### config.mk
export PLATFORM = ihp-sg13g2
export DESIGN_NAME = axi_if_rd_burst_sched_flat
export DESIGN_NICKNAME = d
export VERILOG_FILES = /design/src/rtl/axi_if_rd_burst_sched_if.sv /design/src/rtl/axi_if_rd_burst_sched.sv /design/src/flat_wrapper.sv
export SDC_FILE = /design/constraint.sdc
export NUM_CORES = 1
export LEC_CHECK = 0
export ABC_AREA = 1
export BUFFER_PORTS_ARGS = -buffer_cell sg13g2_buf_2
export CORE_MARGIN = 20
export CORE_UTILIZATION = 30
export CTS_CLUSTER_DIAMETER = 100
export DETAILED_ROUTE_END_ITERATION = 8
export SYNTH_ARGS = -nofsm -noshare
export SYNTH_HDL_FRONTEND = slang
export SYNTH_SLANG_ARGS = --single-unit
### constraint.sdc
create_clock -name clk -period 2.75 [get_ports clk]
set_clock_uncertainty 0.1 [all_clocks]
set_input_delay 0.1375 -clock clk [delete_from_list [all_inputs] [get_ports clk]]
set_output_delay 0.1375 -clock clk [all_outputs]
set_load 0.005 [all_outputs]
### src/rtl/axi_if_rd_burst_sched_if.sv
// ---------------------------------------------------------------------------
// axi_if_rd_burst_sched_if
// AXI4 read-address channel plus the snooped R-channel handshake used by
// axi_if_rd_burst_sched.
//   master modport : burst scheduler side (drives AR, observes R handshake)
//   slave  modport : AXI slave side (accepts AR, returns R)
// Signals: arid, araddr, arlen, arsize, arburst, arlock, arcache, arprot,
//          arqos, arregion, arvalid, arready, rvalid, rready, rlast, rresp
// ---------------------------------------------------------------------------
interface axi_if_rd_burst_sched_if #(
  parameter int AXI_ADDR_W = 64,
  parameter int AXI_ID_W   = 4
);
  logic [AXI_ID_W-1:0]   arid;
  logic [AXI_ADDR_W-1:0] araddr;
  logic [7:0]            arlen;
  logic [2:0]            arsize;
  logic [1:0]            arburst;
  logic                  arlock;
  logic [3:0]            arcache;
  logic [2:0]            arprot;
  logic [3:0]            arqos;
  logic [3:0]            arregion;
  logic                  arvalid;
  logic                  arready;
  logic                  rvalid;
  logic                  rready;
  logic                  rlast;
  logic [1:0]            rresp;

  modport master (
    output arid, araddr, arlen, arsize, arburst, arlock, arcache, arprot,
           arqos, arregion, arvalid,
    input  arready, rvalid, rready, rlast, rresp
  );

  modport slave (
    input  arid, araddr, arlen, arsize, arburst, arlock, arcache, arprot,
           arqos, arregion, arvalid, rready,
    output arready, rvalid, rlast, rresp
  );
endinterface

### src/rtl/axi_if_rd_burst_sched.sv
// ---------------------------------------------------------------------------
// axi_if_rd_burst_sched
// Splits one linear read request {byte address, byte size} into AXI4 INCR
// read bursts that never cross a 4 KiB page and never exceed BLEN_MAX beats.
// The R channel is snooped (rlast) to count in-flight bursts; done pulses
// once every burst has returned its last beat.
//
// Ports:
//   clk, s_rst          clock, synchronous active-high reset
//   req_vld / req_rdy   request handshake (req_rdy only while idle)
//   req_add, req_size   start byte address / byte count (DATA_BYTES aligned)
//   busy                high whenever a request is in progress
//   done                one-cycle pulse when the request has fully returned
//   err                 sticky non-OKAY RRESP flag
//   m_axi               AR channel master + snooped R handshake
//
// Optional feature macro: AXI_IF_RD_BURST_SCHED_ERR_EN
//   defined   : err latches on any non-OKAY response beat while busy,
//               cleared by the next request acceptance or reset
//   undefined : rresp is ignored, err is tied low
// ---------------------------------------------------------------------------
module axi_if_rd_burst_sched #(
  parameter int AXI_ADDR_W = 64,
  parameter int AXI_DATA_W = 512,
  parameter int AXI_ID_W   = 4,
  parameter int AXI_ID     = 0,
  parameter int BLEN_MAX   = 64,
  parameter int OUTSTD_MAX = 16,
  parameter int REQ_SIZE_W = 32
) (
  input  logic                  clk,
  input  logic                  s_rst,
  input  logic                  req_vld,
  output logic                  req_rdy,
  input  logic [AXI_ADDR_W-1:0] req_add,
  input  logic [REQ_SIZE_W-1:0] req_size,
  output logic                  busy,
  output logic                  done,
  output logic                  err,
  axi_if_rd_burst_sched_if.master m_axi
);

  localparam int DATA_BYTES = AXI_DATA_W / 8;
  localparam int SIZE_LOG2  = $clog2(DATA_BYTES);
  localparam int PAGE_BYTES = 4096;
  localparam int OUT_W      = $clog2(OUTSTD_MAX + 1);

  typedef enum logic [1:0] {IDLE, CALC, ISSUE, DRAIN} state_t;

  state_t                state;
  logic [AXI_ADDR_W-1:0] addr;
  logic [REQ_SIZE_W-1:0] rem_beats;
  logic [8:0]            beats;
  logic [OUT_W-1:0]      outstanding;
  logic                  arvalid_q;
  logic [AXI_ADDR_W-1:0] araddr_q;
  logic [7:0]            arlen_q;
  logic                  req_rdy_q;
  logic                  done_q;

  logic [12:0]           pg_beats;
  logic [8:0]            lim_beats;
  logic [8:0]            calc_beats;
  logic                  ar_hs;
  logic                  r_last_hs;
  logic                  can_issue;

  assign ar_hs     = arvalid_q & m_axi.arready;
  assign r_last_hs = m_axi.rvalid & m_axi.rready & m_axi.rlast;
  assign can_issue = (outstanding < OUT_W'(OUTSTD_MAX));

  // Burst length: smallest of remaining beats, BLEN_MAX and beats left in
  // the current 4 KiB page (a page-aligned address yields a full page).
  always_comb begin
    pg_beats   = 13'((13'(PAGE_BYTES) - {1'b0, addr[11:0]}) >> SIZE_LOG2);
    lim_beats  = (pg_beats < 13'(BLEN_MAX)) ? pg_beats[8:0] : 9'(BLEN_MAX);
    calc_beats = (rem_beats < REQ_SIZE_W'(lim_beats)) ? rem_beats[8:0] : lim_beats;
  end

  // Scheduler FSM; addr/rem_beats/beats are datapath and carry no reset.
  always_ff @(posedge clk) begin
    if (s_rst) begin
      state     <= IDLE;
      arvalid_q <= 1'b0;
      araddr_q  <= '0;
      arlen_q   <= '0;
      req_rdy_q <= 1'b0;
      done_q    <= 1'b0;
    end else begin
      done_q <= 1'b0;
      case (state)
        IDLE: begin
          if (req_vld && req_rdy_q) begin
            addr      <= req_add;
            rem_beats <= req_size >> SIZE_LOG2;
            req_rdy_q <= 1'b0;
            state     <= CALC;
          end else begin
            req_rdy_q <= 1'b1;
          end
        end
        CALC: begin
          araddr_q  <= addr;
          arlen_q   <= 8'(calc_beats - 9'd1);
          beats     <= calc_beats;
          arvalid_q <= can_issue;
          state     <= ISSUE;
        end
        ISSUE: begin
          if (ar_hs) begin
            arvalid_q <= 1'b0;
            addr      <= addr + (AXI_ADDR_W'(beats) << SIZE_LOG2);
            rem_beats <= rem_beats - REQ_SIZE_W'(beats);
            state     <= (rem_beats == REQ_SIZE_W'(beats)) ? DRAIN : CALC;
          end else if (!arvalid_q && can_issue) begin
            // Once raised, arvalid is only dropped by the handshake above.
            arvalid_q <= 1'b1;
          end
        end
        DRAIN: begin
          if (outstanding == '0) begin
            done_q <= 1'b1;
            state  <= IDLE;
          end
        end
        default: state <= IDLE;
      endcase
    end
  end

  // In-flight burst count; a simultaneous accept and last beat cancel out.
  always_ff @(posedge clk) begin
    if (s_rst) begin
      outstanding <= '0;
    end else if (ar_hs && !r_last_hs) begin
      outstanding <= outstanding + OUT_W'(1);
    end else if (!ar_hs && r_last_hs) begin
      outstanding <= outstanding - OUT_W'(1);
    end
  end

`ifdef AXI_IF_RD_BURST_SCHED_ERR_EN
  logic err_q;

  always_ff @(posedge clk) begin
    if (s_rst) begin
      err_q <= 1'b0;
    end else if (state == IDLE && req_vld && req_rdy_q) begin
      err_q <= 1'b0;
    end else if (state != IDLE && m_axi.rvalid && m_axi.rready &&
                 m_axi.rresp != 2'b00) begin
      err_q <= 1'b1;
    end
  end

  assign err = err_q;
`else
  logic unused_rresp;
  assign unused_rresp = ^m_axi.rresp;
  assign err = 1'b0;
`endif

  always @(posedge clk) begin
    if (!s_rst) begin
      assert (!(r_last_hs && !ar_hs && outstanding == '0));
      assert (outstanding <= OUT_W'(OUTSTD_MAX));
      if (state == IDLE && req_vld && req_rdy_q) begin
        assert (req_size != '0 &&
                (req_size % REQ_SIZE_W'(DATA_BYTES)) == '0 &&
                (req_add % AXI_ADDR_W'(DATA_BYTES)) == '0);
      end
    end
  end

  assign req_rdy        = req_rdy_q;
  assign busy           = (state != IDLE);
  assign done           = done_q;
  assign m_axi.arid     = AXI_ID_W'(AXI_ID);
  assign m_axi.araddr   = araddr_q;
  assign m_axi.arlen    = arlen_q;
  assign m_axi.arsize   = 3'(SIZE_LOG2);
  assign m_axi.arburst  = 2'b01;
  assign m_axi.arlock   = 1'b0;
  assign m_axi.arcache  = 4'b0011;
  assign m_axi.arprot   = 3'b000;
  assign m_axi.arqos    = 4'b0000;
  assign m_axi.arregion = 4'b0000;
  assign m_axi.arvalid  = arvalid_q;

endmodule

### src/flat_wrapper.sv
// flat-port wrapper written by rule: the top's interface ports become plain ports
module axi_if_rd_burst_sched_flat 
#(
  parameter int AXI_ADDR_W = 64,
  parameter int AXI_DATA_W = 512,
  parameter int AXI_ID_W   = 4,
  parameter int AXI_ID     = 0,
  parameter int BLEN_MAX   = 64,
  parameter int OUTSTD_MAX = 16,
  parameter int REQ_SIZE_W = 32
)
  (clk, s_rst, req_vld, req_rdy, req_add, req_size, busy, done, err, m_axi_arid, m_axi_araddr, m_axi_arlen, m_axi_arsize, m_axi_arburst, m_axi_arlock, m_axi_arcache, m_axi_arprot, m_axi_arqos, m_axi_arregion, m_axi_arvalid, m_axi_arready, m_axi_rvalid, m_axi_rready, m_axi_rlast, m_axi_rresp);
  axi_if_rd_burst_sched_if #(.AXI_ADDR_W(AXI_ADDR_W), .AXI_ID_W(AXI_ID_W)) m_axi_i ();
  input  logic clk;
  input  logic s_rst;
  input  logic req_vld;
  output logic req_rdy;
  input  logic [AXI_ADDR_W-1:0] req_add;
  input  logic [REQ_SIZE_W-1:0] req_size;
  output logic busy;
  output logic done;
  output logic err;
  output wire logic [$bits(m_axi_i.arid)-1:0] m_axi_arid;
  output wire logic [$bits(m_axi_i.araddr)-1:0] m_axi_araddr;
  output wire logic [$bits(m_axi_i.arlen)-1:0] m_axi_arlen;
  output wire logic [$bits(m_axi_i.arsize)-1:0] m_axi_arsize;
  output wire logic [$bits(m_axi_i.arburst)-1:0] m_axi_arburst;
  output wire logic [$bits(m_axi_i.arlock)-1:0] m_axi_arlock;
  output wire logic [$bits(m_axi_i.arcache)-1:0] m_axi_arcache;
  output wire logic [$bits(m_axi_i.arprot)-1:0] m_axi_arprot;
  output wire logic [$bits(m_axi_i.arqos)-1:0] m_axi_arqos;
  output wire logic [$bits(m_axi_i.arregion)-1:0] m_axi_arregion;
  output wire logic [$bits(m_axi_i.arvalid)-1:0] m_axi_arvalid;
  input wire logic [$bits(m_axi_i.arready)-1:0] m_axi_arready;
  input wire logic [$bits(m_axi_i.rvalid)-1:0] m_axi_rvalid;
  input wire logic [$bits(m_axi_i.rready)-1:0] m_axi_rready;
  input wire logic [$bits(m_axi_i.rlast)-1:0] m_axi_rlast;
  input wire logic [$bits(m_axi_i.rresp)-1:0] m_axi_rresp;
  assign m_axi_arid = m_axi_i.arid;
  assign m_axi_araddr = m_axi_i.araddr;
  assign m_axi_arlen = m_axi_i.arlen;
  assign m_axi_arsize = m_axi_i.arsize;
  assign m_axi_arburst = m_axi_i.arburst;
  assign m_axi_arlock = m_axi_i.arlock;
  assign m_axi_arcache = m_axi_i.arcache;
  assign m_axi_arprot = m_axi_i.arprot;
  assign m_axi_arqos = m_axi_i.arqos;
  assign m_axi_arregion = m_axi_i.arregion;
  assign m_axi_arvalid = m_axi_i.arvalid;
  assign m_axi_i.arready = m_axi_arready;
  assign m_axi_i.rvalid = m_axi_rvalid;
  assign m_axi_i.rready = m_axi_rready;
  assign m_axi_i.rlast = m_axi_rlast;
  assign m_axi_i.rresp = m_axi_rresp;
  axi_if_rd_burst_sched #(.AXI_ADDR_W(AXI_ADDR_W), .AXI_DATA_W(AXI_DATA_W), .AXI_ID_W(AXI_ID_W), .AXI_ID(AXI_ID), .BLEN_MAX(BLEN_MAX), .OUTSTD_MAX(OUTSTD_MAX), .REQ_SIZE_W(REQ_SIZE_W)) u_core (.clk(clk), .s_rst(s_rst), .req_vld(req_vld), .req_rdy(req_rdy), .req_add(req_add), .req_size(req_size), .busy(busy), .done(done), .err(err), .m_axi(m_axi_i));
endmodule
==> results of run 1 <==
-- synth_stat cells, drive strengths merged --
cell type	instances	area, um2
inv	139	763.9
nor2	93	689.5
a221oi	3	43.55
a21o	6	76.20
a22oi	58	629.2
nand4	18	196.0
tielo	1	7.258
nand3	53	480.8
nand2b	8	72.58
nor4	3	32.66
nor3	27	274.0
and2	3	27.22
or4	1	14.52
nand3b	2	25.40
dfrbpq	185	9063
xor2	9	130.6
xnor2	46	667.7
a21oi	116	1058
or2	1	9.072
nand2	163	1201
o21ai	203	1842
buf	98	869.1
nor2b	8	76.20
tiehi	1	7.258
-- area by class of cell --
type	instances	area, um2
Multi-Input combinational cell	821	7758
Clock inverter	7	38.10
Timing Repair Buffer	554	5260
Clock buffer	50	1511
Inverter	139	774.7
Sequential cell	185	9070
Fill cell	3646	33630
Tie cell	211	1531
-- stage by stage --
step	setup WS, ns	cells	util [%]	instance area [um2]	TNS, ns
CTS	-0.1454	1939	42.85	25530	-1.214
global route	-0.4426	1967	43.55	25940	-9.913
floorplan	-0.05518	1454	-	19780	-0.1719
global placement	-0.04946	1688	36.35	21650	-0.1136
finish	-0.1749	1967	43.55	25940	-1.012
detailed placement	-0.1386	1688	36.35	21650	-0.8283
-- state kept, by name, indices dropped and copies added (netlist names), 2 cells and up --
register / cells
u_core.m_axi.araddr: 64
u_core.outstanding: 5
u_core.m_axi.arlen: 7
u_core.beats: 8
u_core.state: 2
u_core.addr: 64
u_core.rem_beats: 32
-- worst max-delay path by stage --
stage | slack (ns) | cells after the start | to | startpoint
2_1_floorplan | -0.06 | 22 | u_core.addr[54] | u_core.addr[7]
3_3_place_gp | -0.05 | 20 | u_core.addr[58] | u_core.beats[1]
3_5_place_dp | -0.14 | 20 | u_core.addr[54] | u_core.beats[1]
4_1_cts | -0.15 | 21 | u_core.addr[54] | u_core.addr[6]
5_1_grt | -0.44 | 35 | u_core.rem_beats[3] | u_core.beats[1]
6_report | -0.17 | 35 | u_core.rem_beats[3] | u_core.beats[1]
-- cells by family after synthesis --
family,count (synthesis),share of synthesized area [%]
compound gates,386,19.98
simple gates,380,16.98
buf+inv,237,8.945
flops,185,49.64
xor+xnor,55,4.373
other cells,2,0.07951
-- worst max-delay path, delay by kind of cell, from the launching register on --
| family | cells | cell delay (ns) |
|---|---|---|
| AO/OA/AOI/OAI | 4 | 0.27 |
| XOR/XNOR | 1 | 0.14 |
| flip-flops | 1 | 0.21 |
| AND/OR/NAND/NOR | 3 | 0.17 |
| buffers and inverters | 27 | 1.92 |
-- per-layer routing --
metal	global-route usage [%]	routed length (um)	vias to the layer above
Metal5	0	19	-
Metal4	0.4733	1830	2
Metal3	12.09	20820	263
Metal2	18.00	25030	4617
Metal1	-	-	5535
-- power by group --
part	internal [uW]	switching (uW)	total [uW]
Clock	1740	900	2640
Combinational	1800	2310	4100
Sequential	5090	546	5640
-- repair_timing --
action | CTS | global route
cloned | 0 | 0
setup buffers | 102 | 62
hold buffers | 92 | 0
endpoints found under the setup margin | 19 | 56
gates resized for setup | 22 | 57
hold endpoints to repair | 94 | 0
pin swaps | 16 | 41
==> run metrics, run 1 <==
total global-route track usage=7.482%; first-pass GRT wire length=70,960 um; Post-Synthesis Cell Area=18,260 um2; Worst VDD drop=6.113 mV; number of warnings reported in the yosys synthesis log=1; remaining global-route overflow=0; normalized max-slew margin=79.09%; data arrival time of the critical path=3.09 ns; H-tree depth=5; maximum fanout along the worst path=3; Final Net Count=2,066; via count of the routed design=10,417; result of the run=complete, but fails checks; data required time at the worst endpoint=2.91 ns; Initial Util=30.65%; kind of end point of the critical path=flip-flop; origin of the worst min-delay path=req_size[6]; startpoint type of the worst setup path=flip-flop; clock transition at the registers of the reported paths=0.03 ns; DRC violation count after routing=0; Min-Delay Path Depth=5; post-DP HPWL=34,950 um; PnR Total Power=12,380 uW; count of unique library cells instantiated by Yosys=34; CP max-delay cell=dfrbpq_2; pins over their fanout limit=1; number of synthesized register bits=185; die footprint=82,200 um2; Hold Violations, Final=0; buffer levels on the longest clock path=3; Crit Path Class=reg -> reg; violated checks=max-fanout violations, negative setup slack; maximum number of pins on one net before global-route repair=17; residual antenna-violating net count after detailed routing=0; Mapped Cells=1,245; Clock Sinks=185; final setup violation count=13; last weighted congestion value of the routability-driven placer=0.5264; Leakage=2.256 uW; worst-case setup margin in the final layout=-0.1749 ns; Most common cell on crit path=buf_1; well-tap cell count=0; end of the worst register-to-register path=u_core.rem_beats[3]; setup slack on the worst flop-to-flop path=-0.17 ns; worst-skew pair later-pin latency=0.38 ns; via count of the first global-routing pass=10,577; smallest hold slack=0.01018 ns; die extent in y=286.7 um; commonest cells after routing, fill and taps aside=263 x buf_1, 203 x o21ai_1, 194 x buf_2; ratio of total power to cell area=477.3 nW/um2; average footprint of a synthesized cell=14.67 um2; fmax=0.3419 GHz; slew at the pin closest to its max-slew limit=0.5242 ns; Worst R2R Path Depth=35; Antenna Diode Count=0; share of post-route cells with drive strength above 1=16.47%; crit share post-route=106.4%; number of buffers inserted during clock tree synthesis=49; area added between synthesis and finish=42.09%; worst hold-check path type=in -> reg; highest cell delay on the worst timing path=0.21 ns; drt wl/cell=24.25 um; setup repair after global routing missed its margin=true; WL final=47,700 um; die outline width=286.7 um; row count=64; TritonCTS clock tree=built; quantity of I/O buffers inserted on ports=172; Avg Vias per Cell=5.296; MaxCap Viol Count=0; library cell used as clock root buffer=buf_8; Final min period=2.925 ns; area of the core=59,570 um2; I/O pin total=207; Pins Over Slew Limit=0; drt pass-1 iters=4; commonest non-fill, non-tap cell in the layout=buf_1; initial detailed-routing violation count=641; reg-to-reg critical path startpoint=u_core.beats[1]; end point of the most critical hold path=u_core.rem_beats[0]; sequential-to-total area share from yosys stat=49.64%; number of antenna violations at the first check in global routing=0
(Power assumes the default switching activity.)
==> run 2, diff against run 1 <==
- TNS_END_PERCENT: unset -> 5
==> run metrics, run 2 (synthesized netlist as in run 1, its figures left out) <==
startpoint type of the worst setup path=flip-flop; clock transition at the registers of the reported paths=0.03 ns (about the same); Worst VDD drop=5.999 mV (-1.9%); CP max-delay cell=dfrbpq_2; row count=64 (unchanged); share of post-route cells with drive strength above 1=15.25% (-1.2 points); total net switching power=3531 uW (-5.9%); slew at the pin closest to its max-slew limit=0.7163 ns (+0.1921 ns); Layout Cell Area excl Fill=25,390 um2 (-2.2%); Final min period=3.146 ns (+0.2211 ns); proportion of power drawn by combinational gates=30.9% (-2.2 points); post-DP HPWL=34,720 um (-0.66%); last weighted congestion value of the routability-driven placer=0.5248 (-0.30%); kind of end point of the critical path=flip-flop; quantity of I/O buffers inserted on ports=172 (unchanged); drt wl/cell=24.05 um (-0.83%); critical path startpoint=u_core.beats[0]; number of antenna violations at the first check in global routing=0 (unchanged); residual antenna-violating net count after detailed routing=0 (unchanged); drt pass-1 iters=5 (+1); ratio of total power to cell area=470.6 nW/um2 (-1.4%); pins over their fanout limit=1 (unchanged); initial detailed-routing violation count=459 (-28%); total global-route track usage=7.286% (-0.20 points); die footprint=82,200 um2 (unchanged); reg-to-reg critical path startpoint=u_core.beats[0]; WL final=45,740 um (-4.1%); I/O pin total=207 (unchanged); Placed Instance Area=21,700 um2 (+0.23%); Crit Path Class=reg -> reg; worst-case setup margin in the final layout=-0.3961 ns (-0.2211 ns); Pins Over Slew Limit=0 (unchanged); fraction of power consumed by the clock network=22.0% (+0.7 points); worst-skew pair later-pin latency=0.38 ns (about the same); fmax=0.3179 GHz (-7.0%); portion of total power attributed to sequential cells=47.1% (+1.6 points); area added between synthesis and finish=39.03%; H-tree depth=5 (unchanged); die extent in y=286.7 um (unchanged); Initial Util=30.65% (unchanged); highest cell delay on the worst timing path=0.19 ns (-0.02 ns); final setup violation count=32 (+19); DRC violation count after routing=0 (unchanged); commonest cells after routing, fill and taps aside=203 x o21ai_1, 198 x buf_1, 190 x tiehi, 190 x buf_2, 182 x dfrbpq_1; data required time at the worst endpoint=2.92 ns (about the same); Antenna Diode Count=0 (unchanged); well-tap cell count=0 (unchanged); maximum fanout along the worst path=3 (unchanged); Final Net Count=2,002 (-3.1%); die outline width=286.7 um (unchanged); internal power consumption=8412 uW (-2.5%); maximum number of pins on one net before global-route repair=17 (unchanged); Hold Violations, Final=0 (unchanged); via count of the first global-routing pass=10,508 (-0.65%); result of the run=complete, but fails checks; violated checks=max-fanout violations, negative setup slack; MaxCap Viol Count=0 (unchanged); Clock Sinks=185 (unchanged); PnR Total Power=11,950 uW (-3.5%); Leakage=2.277 uW (+0.94%); data arrival time of the critical path=3.31 ns (+0.22 ns); area of the core=59,570 um2 (unchanged); via count of the routed design=10,145 (-2.6%); remaining global-route overflow=0 (unchanged); crit share post-route=114.4% (+8.0 points); worst hold-check path type=in -> reg; buffer levels on the longest clock path=3 (unchanged); minimum setup slack after placement=-0.1419 ns (-0.003255 ns); library cell used as clock root buffer=buf_8; first-pass GRT wire length=69,540 um (-2.0%); TritonCTS clock tree=built; setup repair after global routing missed its margin=true; number of buffers inserted during clock tree synthesis=49 (unchanged); Most common cell on crit path=buf_1; smallest hold slack=0.03734 ns (+0.02716 ns); Avg Vias per Cell=5.334 (+0.72%); origin of the worst min-delay path=m_axi_arready; commonest non-fill, non-tap cell in the layout=o21ai_1; Net Sw Frac=29.56% (-0.74 points); normalized max-slew margin=71.43% (-7.7 points)
[run 2: path summary, 6_finish.rpt]
| path | endpoint | slack [ns] | cells after the start |
|---|---|---|---|
| worst max register to register | u_core.addr[18] | -0.40 | 36 |
| worst min-delay path | u_core.m_axi.arvalid | 0.04 | 6 |
| worst min register to register | u_core.rem_beats[15] | 0.20 | 2 |
| worst max-delay path | u_core.addr[18] | -0.40 | 36 |
[run 2: final cells by class]
cell class                 count  area (um2)
clock buffer                  49        1504
clock inverter                 7       38.10
fill                        3720       34190
inverter                     139       765.7
multi-input combinational    821        7633
sequential                   185        9068
tie                          211        1531
timing repair buffer         490        4844
[run 2: stage by stage]
| stage | TNS (ns) | std cells | util (%) |
|---|---|---|---|
| final | -6.947 | 1902 | 42.61 |
| after floorplan | -0.1905 | 1454 | - |
| after global placement | -0.1287 | 1685 | 36.41 |
| after CTS | -0.2935 | 1895 | 42.31 |
| after global routing | -20.21 | 1902 | 42.61 |
| after detailed placement | -1.282 | 1687 | 36.43 |
[run 2: repair_timing]
item / in CTS / in global routing
setup endpoints to repair: 19 / 61
pin swaps: 4 / 9
resized for setup: 7 / 34
hold endpoints to repair: 95 / 0
setup buffers: 60 / 12
hold buffers: 92 / 0
[run 2: worst max-delay path, delay by kind of cell (launching register included)]
kind | cells | cell delay (ns)
buf+inv | 24 | 1.74
compound gates | 2 | 0.24
simple gates | 10 | 0.78
flops | 1 | 0.19
[run 2: per-layer routing]
layer | track usage, % | vias to the layer above | routed length (um)
Metal1 | - | 5417 | -
Metal2 | 17.30 | 4511 | 23550
Metal3 | 11.76 | 215 | 20250
Metal4 | 0.7100 | 2 | 1925
Metal5 | 0 | - | 11
[run 2: power groups by stage]
| stage | clock [uW] | sequential [uW] | combinational, uW |
|---|---|---|---|
| 6_report | 2630 | 5630 | 3690 |
| 5_1_grt | 2780 | 5710 | 4170 |
| 4_1_cts | 2660 | 5620 | 3560 |
| 3_5_place_dp | 0 | 5650 | 3310 |
| 3_3_place_gp | 0 | 5620 | 3230 |
| 2_1_floorplan | 0 | 5480 | 2240 |
==> run 3, diff against run 2 <==
- CORE_UTILIZATION: 30 -> 45
- PLACE_DENSITY: unset -> 0.7
- SLEW_MARGIN: unset -> 30
==> run metrics, run 3 (synthesized netlist as in run 1, its figures left out) <==
post-DP HPWL=32,500 um (-6.4%); first-pass GRT wire length=69,750 um (+0.29%); quantity of I/O buffers inserted on ports=172 (unchanged); area of the core=39,530 um2 (-34%); Clock Sinks=185 (unchanged); Crit Path Class=reg -> reg; number of buffers inserted during clock tree synthesis=49 (unchanged); Final min period=2.902 ns (-0.2438 ns); area added between synthesis and finish=38.84%; clock transition at the registers of the reported paths=0.03 ns (about the same); well-tap cell count=0 (unchanged); data arrival time of the critical path=3.04 ns (-0.27 ns); Antenna Diode Count=0 (unchanged); die outline width=241.4 um (-16%); fmax=0.3446 GHz (+8.4%); maximum number of pins on one net before global-route repair=17 (unchanged); violated checks=max-fanout violations, negative setup slack; remaining global-route overflow=0 (unchanged); kind of end point of the critical path=flip-flop; total global-route track usage=10.15% (+2.9 points); worst-skew pair later-pin latency=0.37 ns (about the same); Avg Vias per Cell=5.431 (+1.8%); via count of the first global-routing pass=10,443 (-0.62%); normalized max-slew margin=71.23% (-0.20 points); ratio of total power to cell area=469.1 nW/um2 (-0.31%); final setup violation count=24 (-25%); Final Net Count=1,996 (-0.30%); die extent in y=241.4 um (-16%); Pins Over Slew Limit=0 (unchanged); drt wl/cell=23.80 um (-1.0%); worst-case setup margin in the final layout=-0.1523 ns (+0.2438 ns); number of antenna violations at the first check in global routing=0 (unchanged); pins over their fanout limit=1 (unchanged); DRC violation count after routing=0 (unchanged); buffer levels on the longest clock path=3 (unchanged); WL final=45,120 um (-1.3%); Placed Instance Area=21,500 um2 (-0.94%); commonest non-fill, non-tap cell in the layout=o21ai_1; library cell used as clock root buffer=buf_8; slew at the pin closest to its max-slew limit=0.7213 ns (+0.005044 ns); crit share post-route=105.5% (-8.9 points); minimum setup slack after placement=-0.1360 ns (+0.005880 ns); worst hold-check path type=in -> reg; Filler Cell Count=2,003 (-46%); I/O pin total=207 (unchanged); Layout Cell Area excl Fill=25,350 um2 (-0.14%); MaxCap Viol Count=0 (unchanged); residual antenna-violating net count after detailed routing=0 (unchanged); Leakage=1.058 uW (-54%); last weighted congestion value of the routability-driven placer=0.5333 (+1.6%); initial detailed-routing violation count=564 (+23%); maximum fanout along the worst path=8 (+5); Worst VDD drop=15.64 mV (+160%); PnR Total Power=11,890 uW (-0.45%); startpoint type of the worst setup path=flip-flop; TritonCTS clock tree=built; highest cell delay on the worst timing path=0.20 ns (about the same); die footprint=58,290 um2 (-29%); result of the run=complete, but fails checks; CP max-delay cell=nand4_1; worst path cell trace=nand2_2, o21ai_1, nand2_2, nand3_1, nand3_1, nand2_2, nand4_1, nand2_2, nand4_1, nor3_2, nand4_1, buf_2, nor3_2, buf_1, nand4_1, nor3_2, nand4_1, nor3_2, buf_8, nand2_2, xnor2_1, o21ai_1; data required time at the worst endpoint=2.89 ns (-0.03 ns); commonest cells after routing, fill and taps aside=203 x o21ai_1, 196 x buf_1, 190 x tiehi; setup repair after global routing missed its margin=true; Hold Violations, Final=0 (unchanged); via count of the routed design=10,298 (+1.5%); share of post-route cells with drive strength above 1=15.24% (about the same); H-tree depth=5 (unchanged); Initial Util=46.19% (+16 points); drt pass-1 iters=5 (unchanged); row count=52 (-19%)
-- run 3: cell types whose count changed in the layout (fill, tap and decap cells not counted), moves of 2 or more --
cell,before,now
buf_1,198,196
buf_4,6,0
buf_8,37,40
dfrbpq_1,182,179
dfrbpq_2,3,6
nand2_1,152,149
nand2_2,11,14
nor2_1,82,84
nor2_2,11,9
-- run 3: what timing repair did --
action                                 CTS  global route
setup endpoints to repair                9            59
hold buffers                            92             0
endpoints found under the hold margin   95             0
pin swaps                                8             9
setup buffers                          106             8
gates resized for setup                  9            37
-- run 3: through the flow --
stage / utilization (%) / setup TNS [ns] / hold slack [ns] / cells
2_1_floorplan: - / -0.1905 / 0.1404 / 1454
3_3_place_gp: 54.38 / -0.02688 / 0.1808 / 1662
3_5_place_dp: 54.38 / -0.4909 / 0.1901 / 1662
4_1_cts: 64.10 / -0.6035 / 0.02810 / 1916
5_1_grt: 64.12 / -9.053 / 0.05098 / 1896
6_report: 64.12 / -1.995 / 0.04508 / 1896
-- run 3: where the power goes --
group	internal, uW	total (uW)	switching (uW)
registers	5090	5650	560
logic	1510	3630	2120
clock network	1730	2600	870
-- run 3: worst max-delay path: cells and delay by family, from the launching register on --
kind	cells	cell delay, ns
simple gates	16	1.85
buf+inv	3	0.33
xor+xnor	1	0.10
flops	1	0.19
compound gates	2	0.23
-- run 3: routing by layer --
metal	global-route usage, %	wire (um)
Metal5	0	26
Metal2	26.20	24340
Metal3	15.05	18780
Metal4	0.6752	1979
-- run 3: final timing paths --
path,from,endpoint,slack (ns),cells after the start
setup reg to reg,u_core.addr[6],u_core.addr[58],-0.15,22
hold / removal,m_axi_arready,u_core.m_axi.arvalid,0.05,6
setup / recovery,u_core.addr[6],u_core.addr[58],-0.15,22
hold reg to reg,u_core.rem_beats[15],u_core.rem_beats[15],0.20,2
-- run 3: cell type report --
class                      count  area (um2)  share of cell area [%]
clock buffer                  49        1504                   5.934
multi-input combinational    821        7633                   30.11
sequential                   185        9074                   35.80
inverter                     139       763.9                   3.013
timing repair buffer         484        4805                   18.95
clock inverter                 7       38.10                  0.1503
tie                          211        1531                   6.041
